`src/rtl/tile_fetch.sv`:
```
// Instruction fetch stage for a mesh tile: 32-entry program store, 5-bit PC,
// valid/ready output with pre-split opcode/location/word fields and jump flush.
module tile_fetch #(
  parameter int PROG_DEPTH = 32
) (
  input  logic        clk,
  input  logic        nrst,
  input  logic        load_en,
  input  logic [4:0]  load_addr,
  input  logic [14:0] load_data,
  input  logic [4:0]  prog_last,
  input  logic        run,
  input  logic        jump_valid,
  input  logic [4:0]  jump_addr,
  output logic        out_valid,
  input  logic        out_ready,
  output logic [14:0] out_instr,
  output logic [3:0]  out_opcode,
  output logic [2:0]  out_location,
  output logic [7:0]  out_word,
  output logic [4:0]  out_pc
);

  typedef enum logic {IDLE, RUN} state_t;

  localparam logic [4:0] LAST_IDX = 5'(PROG_DEPTH - 1);

  state_t      state, state_nxt;
  logic [14:0] mem [PROG_DEPTH];
  logic [4:0]  pc;
  logic [4:0]  pc_nxt;
  logic [14:0] rd_data;
  logic        fire;
  logic        wr_en;

  function automatic logic [4:0] next_pc(input logic [4:0] cur, input logic [4:0] last);
    if (cur == last || cur == LAST_IDX) return 5'd0;
    return cur + 5'd1;
  endfunction

  // Out-of-range reads (possible via jump when PROG_DEPTH < 32) return a zero word.
  always_comb begin
    rd_data = '0;
    if (int'(pc) < PROG_DEPTH) rd_data = mem[pc];
  end

  assign fire   = (state == RUN) && run && !jump_valid && (!out_valid || out_ready);
  assign wr_en  = (state == IDLE) && load_en && (int'(load_addr) < PROG_DEPTH);
  assign pc_nxt = next_pc(pc, prog_last);

  always_comb begin
    state_nxt = state;
    case (state)
      IDLE: if (run && !load_en) state_nxt = RUN;
      RUN:  if (!run) state_nxt = IDLE;
      default: state_nxt = IDLE;
    endcase
  end

  always_ff @(posedge clk or posedge nrst) begin
    if (nrst) begin
      state <= IDLE;
    end else begin
      state <= state_nxt;
    end
  end

  always_ff @(posedge clk or posedge nrst) begin
    if (nrst) begin
      for (int i = 0; i < PROG_DEPTH; i++) mem[i] <= '0;
    end else if (wr_en) begin
      mem[load_addr] <= load_data;
    end
  end

  // Fetch stage boundary: PC and the registered output slot.
  always_ff @(posedge clk or posedge nrst) begin
    if (nrst) begin
      pc        <= '0;
      out_valid <= 1'b0;
      out_instr <= '0;
      out_pc    <= '0;
    end else if (jump_valid) begin
      pc        <= jump_addr;
      out_valid <= 1'b0;
    end else if (fire) begin
      out_instr <= rd_data;
      out_pc    <= pc;
      out_valid <= 1'b1;
      pc        <= pc_nxt;
    end else if (out_valid && out_ready) begin
      out_valid <= 1'b0;
    end
  end

  assign out_opcode   = out_instr[14:11];
  assign out_location = out_instr[10:8];
  assign out_word     = out_instr[7:0];

endmodule

```
`config.mk`:
```
export PLATFORM = ihp-sg13g2
export DESIGN_NAME = tile_fetch
export DESIGN_NICKNAME = d
export VERILOG_FILES = /design/src/rtl/tile_fetch.sv
export SDC_FILE = /design/constraint.sdc
export NUM_CORES = 1
export LEC_CHECK = 0
export BUFFER_PORTS_ARGS = -buffer_cell sg13g2_buf_2
export CAP_MARGIN = 20
export CELL_PAD_IN_SITES_DETAIL_PLACEMENT = 0
export CELL_PAD_IN_SITES_GLOBAL_PLACEMENT = 1
export CORE_MARGIN = 20
export CORE_UTILIZATION = 28
export DETAILED_ROUTE_END_ITERATION = 8
export PLACE_DENSITY = 0.45
export SYNTH_ARGS = -nofsm -noshare
export SYNTH_HDL_FRONTEND = slang
export SYNTH_SLANG_ARGS = --single-unit
```
`constraint.sdc`:
```
create_clock -name clk -period 12 [get_ports clk]
set_clock_uncertainty 0.2 [all_clocks]
set_input_delay 0.6 -clock clk [delete_from_list [all_inputs] [get_ports clk]]
set_output_delay 0.6 -clock clk [all_outputs]
set_load 0.05 [all_outputs]
```
==> results of run 1 <==
==> cell usage after synthesis <==
cell / number / area (um^2)
inv_1: 7 / 38.10
nor4_2: 6 / 130.6
nand3b_1: 4 / 50.80
and2_1: 7 / 63.50
buf_8: 71 / 1675
nor2b_1: 5 / 45.36
a21oi_2: 1 / 14.52
nand2b_1: 39 / 353.8
buf_2: 25 / 226.8
xor2_1: 4 / 58.06
nor2b_2: 1 / 12.70
dfrbpq_1: 507 / 24840
buf_1: 83 / 602.4
nand3_1: 24 / 217.7
mux4_1: 105 / 4001
mux2_1: 529 / 9598
a21oi_1: 6 / 54.43
nor4_1: 1 / 10.89
or2_1: 3 / 27.22
nor3_1: 4 / 36.29
a221oi_1: 5 / 72.58
nand4_1: 18 / 196.0
buf_4: 28 / 406.4
nor2_2: 1 / 10.89
nand2_1: 32 / 232.2
a22oi_1: 32 / 347.2
nand2b_2: 2 / 29.03
buf_16: 5 / 226.8
nor2_1: 37 / 268.5
o21ai_1: 36 / 326.6
nand2_2: 3 / 32.66
and3_1: 4 / 50.80
==> metrics by stage <==
step	instances	hold slack [ns]	worst slack (ns)	utilization, %
finish	1839	0.09190	8.811	30.37
global route	1839	0.1192	8.597	30.37
detailed placement	1757	0.09768	8.441	27.98
floorplan	1635	0.09667	2.478	-
CTS	1839	0.1056	8.796	30.37
global placement	1757	0.08319	8.532	27.98
==> per-layer routing <==
layer / wire, um / global-route usage [%] / vias to the layer above
Metal5: 0 / 0 / -
Metal4: 198 / 0 / 0
Metal3: 44390 / 10.96 / 40
Metal2: 47020 / 14.19 / 6678
Metal1: - / - / 6853
==> placed cells by master (no fill, tap or decap), drive strengths merged <==
cell type	instances
mux4	105
a221oi	5
dfrbpq	507
nand2	35
nor2b	6
nor2	38
xor2	4
nand3b	4
nand2b	41
a22oi	32
a21oi	7
buf	416
and3	4
mux2	529
nand3	24
nor3	4
and2	7
inv	7
nand4	18
o21ai	36
nor4	7
or2	3
==> worst paths after layout <==
path / startpoint / to / slack, ns / cells past startpoint
max in group asynchronous: nrst / mem[237] / 9.66 / 8
min: out_pc[0] / out_pc[0] / 0.09 / 2
min reg2reg: out_pc[0] / out_pc[0] / 0.09 / 2
min in group asynchronous: nrst / mem[382] / 0.55 / 3
max reg2reg: pc[0] / out_instr[11] / 8.85 / 11
max: load_addr[0] / mem[429] / 8.81 / 5
==> power by group through the flow <==
stage	sequential, mW	combinational (mW)	clock, mW
final	2.80	0.686	1.52
after floorplan	2.88	0.527	0
after detailed placement	2.82	0.697	0
after global routing	2.82	0.743	1.60
after CTS	2.80	0.699	1.54
after global placement	2.82	0.697	0
==> cells by family after synthesis <==
group	Yosys count	synth area share, %
AOI/OAI and AO/OA	80	1.842
DFF	507	56.12
xor gates and xnor gates	4	0.1312
buffers and inverters	219	7.175
and+or+nand+nor	191	3.997
muxes	634	30.73
==> layout make-up <==
| type | instances | area (um^2) |
|---|---|---|
| fillers | 9741 | 108700 |
| flip-flops and latches | 507 | 24840 |
| multi-input cells | 909 | 16240 |
| clock buffers | 82 | 3720 |
| repair buffers | 334 | 2553 |
| inverters | 7 | 38.10 |
==> worst max-delay path, cell delays in order <==
cell,delay [ns]
buf_2,0.07
nand4_1,0.67
nor4_1,1.19
buf_1,0.44
mux2_1,0.23
==> state kept, by name (all words and copies together) (netlist names) <==
register,count
out_pc,5
state,1
out_instr,15
out_valid,1
mem,480
pc,5
==> results.md, run 1 <==
- # IOs: 72
- Finished Cell Area: 47390 um^2
- Worst setup EP type: flop
- Flops & latches, synth: 507
- Die H: 437.6 um
- Placed wire-length estimate: 67360 um
- Final Hold Fails: 0
- PortBufs: 71
- Reg clk slew, reported paths: 0.03 ns
- Routability Congestion: 0.4603
- DR vias: 13571
- Unrepaired setup endpoints after global routing: false
- Slew Limit Fails: 0
- TritonCTS clock tree: built
- Placed cell areas: 43670 um^2
- Routed WL: 91610 um
- Die width: 437.6 um
- Peak VDD IR: 0.001816 V
- Clock Latency Late Sink: 0.33 ns
- TritonCTS Buffers: 81
- Initial DRT Pass Iterations: 4
- Hold buffers post-CTS: 0
- Syn nets: 1671
- CP Launch Type: primary input
- Mapped cell area: 44260 um^2
- Power per cell area: 105.7 nW/um^2
- Syn_area_per_cell: 27.07 um^2
- Cells after Synth: 1635
- CTS Sinks: 507
- DRC: 0
- Post-DRT Antenna Nets: 0
- Vias per cell: 7.380
- Max FO, Critical Path: 8
- Final Net Count: 1876
- Row cnt: 104
- YS warnings: 1
- FMAX: 0.3136 GHz
- Starting Density: 28.36%
- Max-cap violations: 0
- Tcrit/Tclk final: 26.57%
- NetSw: 960.1 uW
- Die Area: 191500 um^2
- GR Overflow Total: 0
- Combinational Power Share: 13.7%
- Fin Setup TNS: 0 ns
- Ant diodes: 0
- P_int: 4.043 mW
- Failing checks: max-fanout violations
- Worst EP required: 12.01 ns
- Routed WL per cell: 49.82 um
- Share of cells above drive strength 1: 9.081%
- Htree depth: 4
- Core ar.: 156100 um^2
- Design Power: 5.010 mW
- Largest net degree at the start of global routing: 17
- Tot GR Track Use: 6.221%
- Synth cell types: 32
- Sequential element share of the synthesized area: 56.12%
- Seq pwr share: 55.9%
- Clock Root Buffer: buf_16
- # Taps: 0
- Relative slew slack: 50.71%
- Crit Path Category: in2reg
- Hold Crit Class: reg2reg
- Longest Clk Path Bufs: 3
- Setup violations, final: 0
- Area delta synth->final: 7.085%
- CP arrival: 3.20 ns
- Worst-margin pin slew: 1.236 ns
- Starting DRT DRC Count: 404
- Clk pwr share: 30.4%
- Post-CTS Resized: 0
- Leakage: 7135 nW
- Postcts setup bufs: 0
- Switching part of the total: 19.16%
- Outcome: finished with violations
- Initial antenna violation count: 0
- Number of global-route vias before repair: 15494
- First-pass GRT wire length: 132000 um
- Clock period minus worst slack: 3.189 ns
- Max-fanout violation count: 1
(Power assumes the default switching activity.)
==> run 2, diff against run 1 <==
--- a/config.mk
+++ b/config.mk
@@ -12,7 +12,7 @@
 export CORE_MARGIN = 20
 export CORE_UTILIZATION = 28
 export DETAILED_ROUTE_END_ITERATION = 8
-export PLACE_DENSITY = 0.45
+export PLACE_DENSITY = 0.46
 export SYNTH_ARGS = -nofsm -noshare
 export SYNTH_HDL_FRONTEND = slang
 export SYNTH_SLANG_ARGS = --single-unit
==> constraint.sdc (replaced) <==
create_clock -name clk -period 2.88 [get_ports clk]
set_clock_uncertainty 0.2 [all_clocks]
set_input_delay 0.144 -clock clk [delete_from_list [all_inputs] [get_ports clk]]
set_output_delay 0.144 -clock clk [all_outputs]
set_load 0.05 [all_outputs]
==> results.md, run 2 (same netlist as run 1, synthesis figures left out) <==
- Vias per cell: 7.208 (-2.3%)
- Share of cells above drive strength 1: 10.83% (+1.7 points)
- CP max stage delay: 0.39 ns (-0.80 ns)
- FMAX: 0.4366 GHz
- Leakage: 7071 nW (-0.90%)
- Placed wire-length estimate: 68130 um (+1.1%)
- Routed WL: 90840 um (-0.84%)
- Failing checks: max-fanout violations
- Max reg flops: 480 (unchanged)
- WHS: 0.06079 ns (-0.03111 ns)
- Post-route insts no fill: 1912 (+4.0%)
- Max-fanout violation count: 1 (unchanged)
- PortBufs: 71 (unchanged)
- Critical path buffer and inverter count: 5 (+3)
- Post-DRT Antenna Nets: 0 (unchanged)
- Routed Metal2 length: 45260 um (-3.7%)
- Initial DRT Pass Iterations: 5 (+1)
- Routed WL per cell: 47.51 um (-4.6%)
- Delay-heaviest family, CP: buffers and inverters
- CTS Sinks: 507 (unchanged)
- Slowest cell on the critical path: dfrbpq_1
- Number of global-route vias before repair: 16030 (+3.5%)
- Starting DRT DRC Count: 429 (+6.2%)
- CP Launch Type: flop
- Placed cell areas: 44130 um^2 (+1.0%)
- Routability Congestion: 0.4595 (-0.17%)
- Area delta synth->final: 9.257%
- Initial antenna violation count: 0 (unchanged)
- Clock period minus worst slack: 2.291 ns
- DR vias: 13781 (+1.5%)
- Ant diodes: 0 (unchanged)
- Starting Density: 28.36% (unchanged)
- Htree depth: 4 (unchanged)
- Most common cell after layout, fill and taps aside: mux2_1
- Placed cell count: 1799 (+2.4%)
- Max-cap violations: 0 (unchanged)
- Worst-margin pin slew: 0.5908 ns (-0.6450 ns)
- Max FO, Critical Path: 8 (unchanged)
- Longest Clk Path Bufs: 3 (unchanged)
- Top layer in use: Metal5
- Largest net degree at the start of global routing: 17 (unchanged)
- First-pass GRT wire length: 132900 um (+0.71%)
- Relative slew slack: 76.44% (+26 points)
- Power per cell area: 431.8 nW/um^2 (+310%)
- Clock Root Buffer: buf_16
- Die Area: 191500 um^2 (unchanged)
- Leading cell types in the layout, fill and taps excluded: mux2_1, dfrbpq_1, buf_1
- Fin Setup TNS: 0 ns (unchanged)
- Finished Cell Area: 48350 um^2 (+2.0%)
- Peak VDD IR: 0.008234 V (+350%)
- Die width: 437.6 um (unchanged)
- Metal4 wire len: 613 um (+210%)
- Die H: 437.6 um (unchanged)
- Unrepaired setup endpoints after global routing: false
- Most flops, register: mem
- TritonCTS Buffers: 81 (unchanged)
- Metal3 WL post-DR: 44760 um (+0.83%)
- TritonCTS clock tree: built
- GR Overflow Total: 0 (unchanged)
- Crit Path Category: reg2reg
- Tot GR Track Use: 6.212% (-0.0098 points)
- Final Net Count: 1949 (+3.9%)
- Hold Crit Class: in2reg
- Worst EP required: 2.90 ns (-9.11 ns)
- Post-CTS Resized: 0 (unchanged)
- CP cell instances: buf_2 > buf_1 > buf_1 > nand4_1 > inv_1 > a22oi_1 > nand4_1 > a22oi_1 > dlygate4sd3_1
- Largest regs: mem (480), out_instr (15)
- CP arrival: 2.31 ns (-0.89 ns)
- Clock Latency Late Sink: 0.33 ns (about the same)
- Row cnt: 104 (unchanged)
- # IOs: 72 (unchanged)
- Worst setup EP type: flop
- DRC: 0 (unchanged)
- Outcome: finished with violations
- Tcrit/Tclk final: 79.54%
- Final Hold Fails: 0 (unchanged)
- Core ar.: 156100 um^2 (unchanged)
- # Taps: 0 (unchanged)
- Setup violations, final: 0 (unchanged)
- Reg clk slew, reported paths: 0.03 ns (about the same)
- Slew Limit Fails: 0 (unchanged)
-- run 2: cell types whose count changed in the layout (fill, tap and decap cells not counted) --
cell,change
buf_2,+32
dlygate4sd3_1,+31
buf_8,+4
buf_1,+3
buf_4,+3
inv_1,-1
inv_4,+1
-- run 2: worst register-to-register path, delay by kind of cell (launching register included) --
family | cells | stage delay (ns)
flip-flops | 1 | 0.39
AND/OR/NAND/NOR | 2 | 0.33
AO/OA/AOI/OAI | 2 | 0.15
buffers and inverters | 5 | 1.11
-- run 2: where the power goes --
part           switching (mW)  total, mW  internal [mW]
registers               0.477       11.7           11.2
logic                    1.35       2.91           1.57
clock network            2.16       6.31           4.14
-- run 2: final timing paths --
check,startpoint,to,slack [ns],depth (start not counted)
min in group asynchronous,nrst,mem[251],0.41,4
min,jump_valid,out_instr[6],0.06,4
max reg2reg,pc[0],pc[1],0.59,9
max,pc[0],pc[1],0.59,9
min reg2reg,out_pc[0],out_pc[0],0.09,2
max in group asynchronous,nrst,mem[123],1.25,7
-- run 2: metrics by stage --
step | setup slack (ns) | power, mW | utilization (%)
6_report | 0.5894 | 20.88 | 30.98
2_1_floorplan | 0.1529 | 13.96 | -
3_5_place_dp | 0.7583 | 14.68 | 28.28
4_1_cts | 0.4938 | 21.04 | 30.98
5_1_grt | 0.4046 | 21.59 | 30.98
3_3_place_gp | 0.7411 | 14.67 | 28.28
-- run 2: area by class of cell --
cell class,instances,area [um^2]
clock buffer,82,3720
fill,9800,107700
inverter,7,43.55
multi-input combinational,909,16240
sequential,507,24840
timing repair buffer,407,3509
-- run 2: metal layers --
metal	vias to the layer above	GRT usage [%]
Metal1	6990	-
Metal2	6707	13.90
Metal3	78	11.09
Metal4	6	0.02839
Metal5	-	0.04261
-- run 2: timing repair --
action,in CTS,in global routing
setup endpoints to repair,0,0
hold buffers,31,0
setup buffers,0,0
hold endpoints to repair,180,0
==> run 3, diff against run 2 <==
--- a/config.mk
+++ b/config.mk
@@ -5,6 +5,7 @@
 export SDC_FILE = /design/constraint.sdc
 export NUM_CORES = 1
 export LEC_CHECK = 0
+export ABC_AREA = 1
 export BUFFER_PORTS_ARGS = -buffer_cell sg13g2_buf_2
 export CAP_MARGIN = 20
 export CELL_PAD_IN_SITES_DETAIL_PLACEMENT = 0
@@ -12,7 +13,7 @@
 export CORE_MARGIN = 20
 export CORE_UTILIZATION = 28
 export DETAILED_ROUTE_END_ITERATION = 8
-export PLACE_DENSITY = 0.46
+export PLACE_DENSITY = 0.47
 export SYNTH_ARGS = -nofsm -noshare
 export SYNTH_HDL_FRONTEND = slang
 export SYNTH_SLANG_ARGS = --single-unit
==> constraint.sdc (replaced) <==
create_clock -name clk -period 2.3 [get_ports clk]
set_clock_uncertainty 0.2 [all_clocks]
set_input_delay 0.115 -clock clk [delete_from_list [all_inputs] [get_ports clk]]
set_output_delay 0.115 -clock clk [all_outputs]
set_load 0.05 [all_outputs]
==> results.md, run 3 <==
- Clock Latency Late Sink: 0.34 ns (about the same)
- Largest regs: mem (480), out_instr (15)
- Routability Congestion: 0.4787 (+4.2%)
- Ant diodes: 0 (unchanged)
- Design Power: 25.84 mW (+24%)
- Most flops, register: mem
- Largest net degree at the start of global routing: 17 (unchanged)
- Core ar.: 165000 um^2 (+5.7%)
- Placed cell count: 3216 (+79%)
- Final Net Count: 3366 (+73%)
- Worst setup EP type: flop
- Initial antenna violation count: 0 (unchanged)
- CP arrival: 2.08 ns (-0.23 ns)
- Fill count: 11059 (+13%)
- Max reg flops: 480 (unchanged)
- Flops & latches, synth: 507 (unchanged)
- R2r startpoint: pc[1]
- Worst-margin pin slew: 0.5329 ns (-0.05798 ns)
- Post-synth top area share: 53.16% (-3.0 points)
- FMAX: 0.4840 GHz (+11%)
- Slew Limit Fails: 0 (unchanged)
- Final Util: 31.17% (+0.18 points)
- Tcrit/Tclk final: 89.84% (+10 points)
- Syn_area_per_cell: 15.99 um^2 (-41%)
- Share of cells above drive strength 1: 9.132% (-1.7 points)
- Tot GR Track Use: 7.985% (+1.8 points)
- DRC: 0 (unchanged)
- Mapped cell area: 46720 um^2 (+5.6%)
- Post-route insts no fill: 3329 (+74%)
- Peak VDD IR: 0.01164 V (+41%)
- Hold Crit Class: in2reg
- Crit Path Category: reg2reg
- Clock period minus worst slack: 2.066 ns (-0.2243 ns)
- CP max stage delay: 0.32 ns (-0.07 ns)
- Metal4 wire len: 1258 um (+110%)
- Setup violations, final: 0 (unchanged)
- Syn nets: 2958 (+77%)
- TritonCTS Buffers: 81 (unchanged)
- Vias per cell: 6.350 (-12%)
- Delay-heaviest family, CP: simple AND/OR/NAND/NOR gates
- Power per cell area: 502.4 nW/um^2 (+16%)
- Placed wire-length estimate: 94460 um (+39%)
- TritonCTS clock tree: built
- Worst reg-to-reg setup slack: 0.23 ns (-0.36 ns)
- Starting DRT DRC Count: 891 (+110%)
- CP cell instances: buf_1 > buf_1 > buf_1 > nand3_1 > nand2_1 > nor2_1 > nand2_1 > nand3_1 > nand2_1 > nand2_1 > nand3_1
- Worst Hold Path EP: mem[99]
- GR Overflow Total: 0 (unchanged)
- Max-fanout violation count: 1 (unchanged)
- YS warnings: 1 (unchanged)
- Synth area leader: dfrbpq_1
- Critical path buffer and inverter count: 3 (-2)
- Most frequent cell after synthesis: nand2_1
- Outcome: finished with violations
- Synth cell types: 28 (-13%)
- Routed Metal2 length: 63200 um (+40%)
- CP Launch Type: flop
- Worst EP required: 2.31 ns (-0.59 ns)
- Leakage: 7332 nW (+3.7%)
- Slowest cell on the critical path: dfrbpq_1
- Die H: 448.5 um (+2.5%)
- Post-CTS Resized: 0 (unchanged)
- Most frequent cell on the critical path: nand2_1
- Final Hold Fails: 0 (unchanged)
- Fin Setup TNS: 0 ns (unchanged)
- Row cnt: 107 (+2.9%)
- Initial DRT Pass Iterations: 5 (unchanged)
- Min-Delay Path Depth: 3 (-1)
- Longest Clk Path Bufs: 3 (unchanged)
- First-pass GRT wire length: 180700 um (+36%)
- Htree depth: 4 (unchanged)
- Routed WL per cell: 37.50 um (-21%)
- Die Area: 201200 um^2 (+5.1%)
- R2R depth: 11 (+2)
- Die width: 448.5 um (+2.5%)
- DR vias: 21138 (+53%)
- Area delta synth->final: 10.07%
- Metal3 WL post-DR: 60360 um (+35%)
- # IOs: 72 (unchanged)
- Number of global-route vias before repair: 22040 (+37%)
- R2r endpoint: out_instr[1]
- Clock Root Buffer: buf_16
- Reg clk slew, reported paths: 0.03 ns (about the same)
- Starting Density: 28.31% (-0.045 points)
- Ys flop type: dfrbpq_1
- Cells after Synth: 2922 (+79%)
- Max-cap violations: 0 (unchanged)
- Leading cell types in the layout, fill and taps excluded: nand2_1, dfrbpq_1, o21ai_1
- Top cells by area, synth: dfrbpq_1, nand2_1, o21ai_1
- Failing checks: max-fanout violations
- Relative slew slack: 78.75% (+2.3 points)
- Max FO, Critical Path: 8 (unchanged)
- CTS Sinks: 507 (unchanged)
- Most common cell after layout, fill and taps aside: nand2_1
- PortBufs: 71 (unchanged)
- HP Start: load_data[9]
- Unrepaired setup endpoints after global routing: false
- # Taps: 0 (unchanged)
- Sequential element share of the synthesized area: 53.16% (-3.0 points)
- Top post-synthesis cells by count: nand2_1, dfrbpq_1, o21ai_1, nand3_1, nand2b_1
- Routed WL: 124800 um (+37%)
- Post-DRT Antenna Nets: 0 (unchanged)
-- run 3: cell types whose count changed in the layout (fill, tap and decap cells not counted), sizes merged, moves of 104 or more --
cell and delta:
nand3 +262, o21ai +467, mux2 -529, buf +188, mux4 -105, nand2 +799
nand2b +104
-- run 3: layout make-up --
class | instances | area (um^2) | area share, %
inverters | 99 | 593.3 | 1.154
multi-input cells | 2046 | 17250 | 33.55
flip-flops and latches | 507 | 24840 | 48.29
repair buffers | 595 | 5026 | 9.772
clock buffers | 82 | 3720 | 7.232
-- run 3: worst register-to-register path, stage delays in order (launching register included) --
cell      delay [ns]
dfrbpq_1        0.32
buf_1           0.23
buf_1           0.19
buf_1           0.21
nand3_1         0.12
nand2_1         0.05
nor2_1          0.04
nand2_1         0.04
nand3_1         0.18
nand2_1         0.13
nand2_1         0.16
nand3_1         0.07
-- run 3: per-layer routing --
metal	vias up	share of wire [%]	track usage [%]
Metal5	-	0.0064	0
Metal4	4	1.0	0
Metal3	193	48	14.09
Metal2	10196	51	18.19
Metal1	10745	-	-
-- run 3: how the worst max path moves through the flow --
stage | from | depth (start not counted) | slack (ns) | to
6_report | pc[1] | 11 | 0.23 | out_instr[1]
5_1_grt | pc[1] | 11 | 0.03 | out_instr[1]
4_1_cts | pc[1] | 11 | 0.17 | out_instr[4]
3_5_place_dp | pc[1] | 11 | 0.18 | out_instr[4]
3_3_place_gp | pc[1] | 11 | 0.17 | out_instr[4]
2_1_floorplan | nrst | 1 | 0.66 | mem[0]
-- run 3: power breakdown --
part	internal (mW)	switching [mW]	total, mW
combinational	1.23	2.14	3.37
sequential	13.9	0.556	14.5
clock	5.18	2.83	8.02
-- run 3: through the flow --
stage | worst slack, ns | cell area, um^2 | hold WS [ns]
2_1_floorplan | 0.6620 | 46740 | 0.005128
3_3_place_gp | 0.1704 | 47200 | 0.07482
3_5_place_dp | 0.1837 | 47200 | 0.07866
4_1_cts | 0.1672 | 51430 | 0.0004865
5_1_grt | 0.03385 | 51430 | 0.02348
6_report | 0.2337 | 51430 | 0.05044
-- run 3: cell families after synthesis --
kind of cell / count (synthesis) / synth area share [%]
xor gates and xnor gates: 4 / 0.1243
and+or+nand+nor: 1442 / 25.06
DFF: 507 / 53.16
buffers and inverters: 369 / 9.918
AOI/OAI and AO/OA: 600 / 11.74
-- run 3: timing repair --
item,4_1_cts,5_1_grt
setup buffers,0,0
setup endpoints to repair,0,0
hold endpoints to repair,68,0
hold buffers,31,0
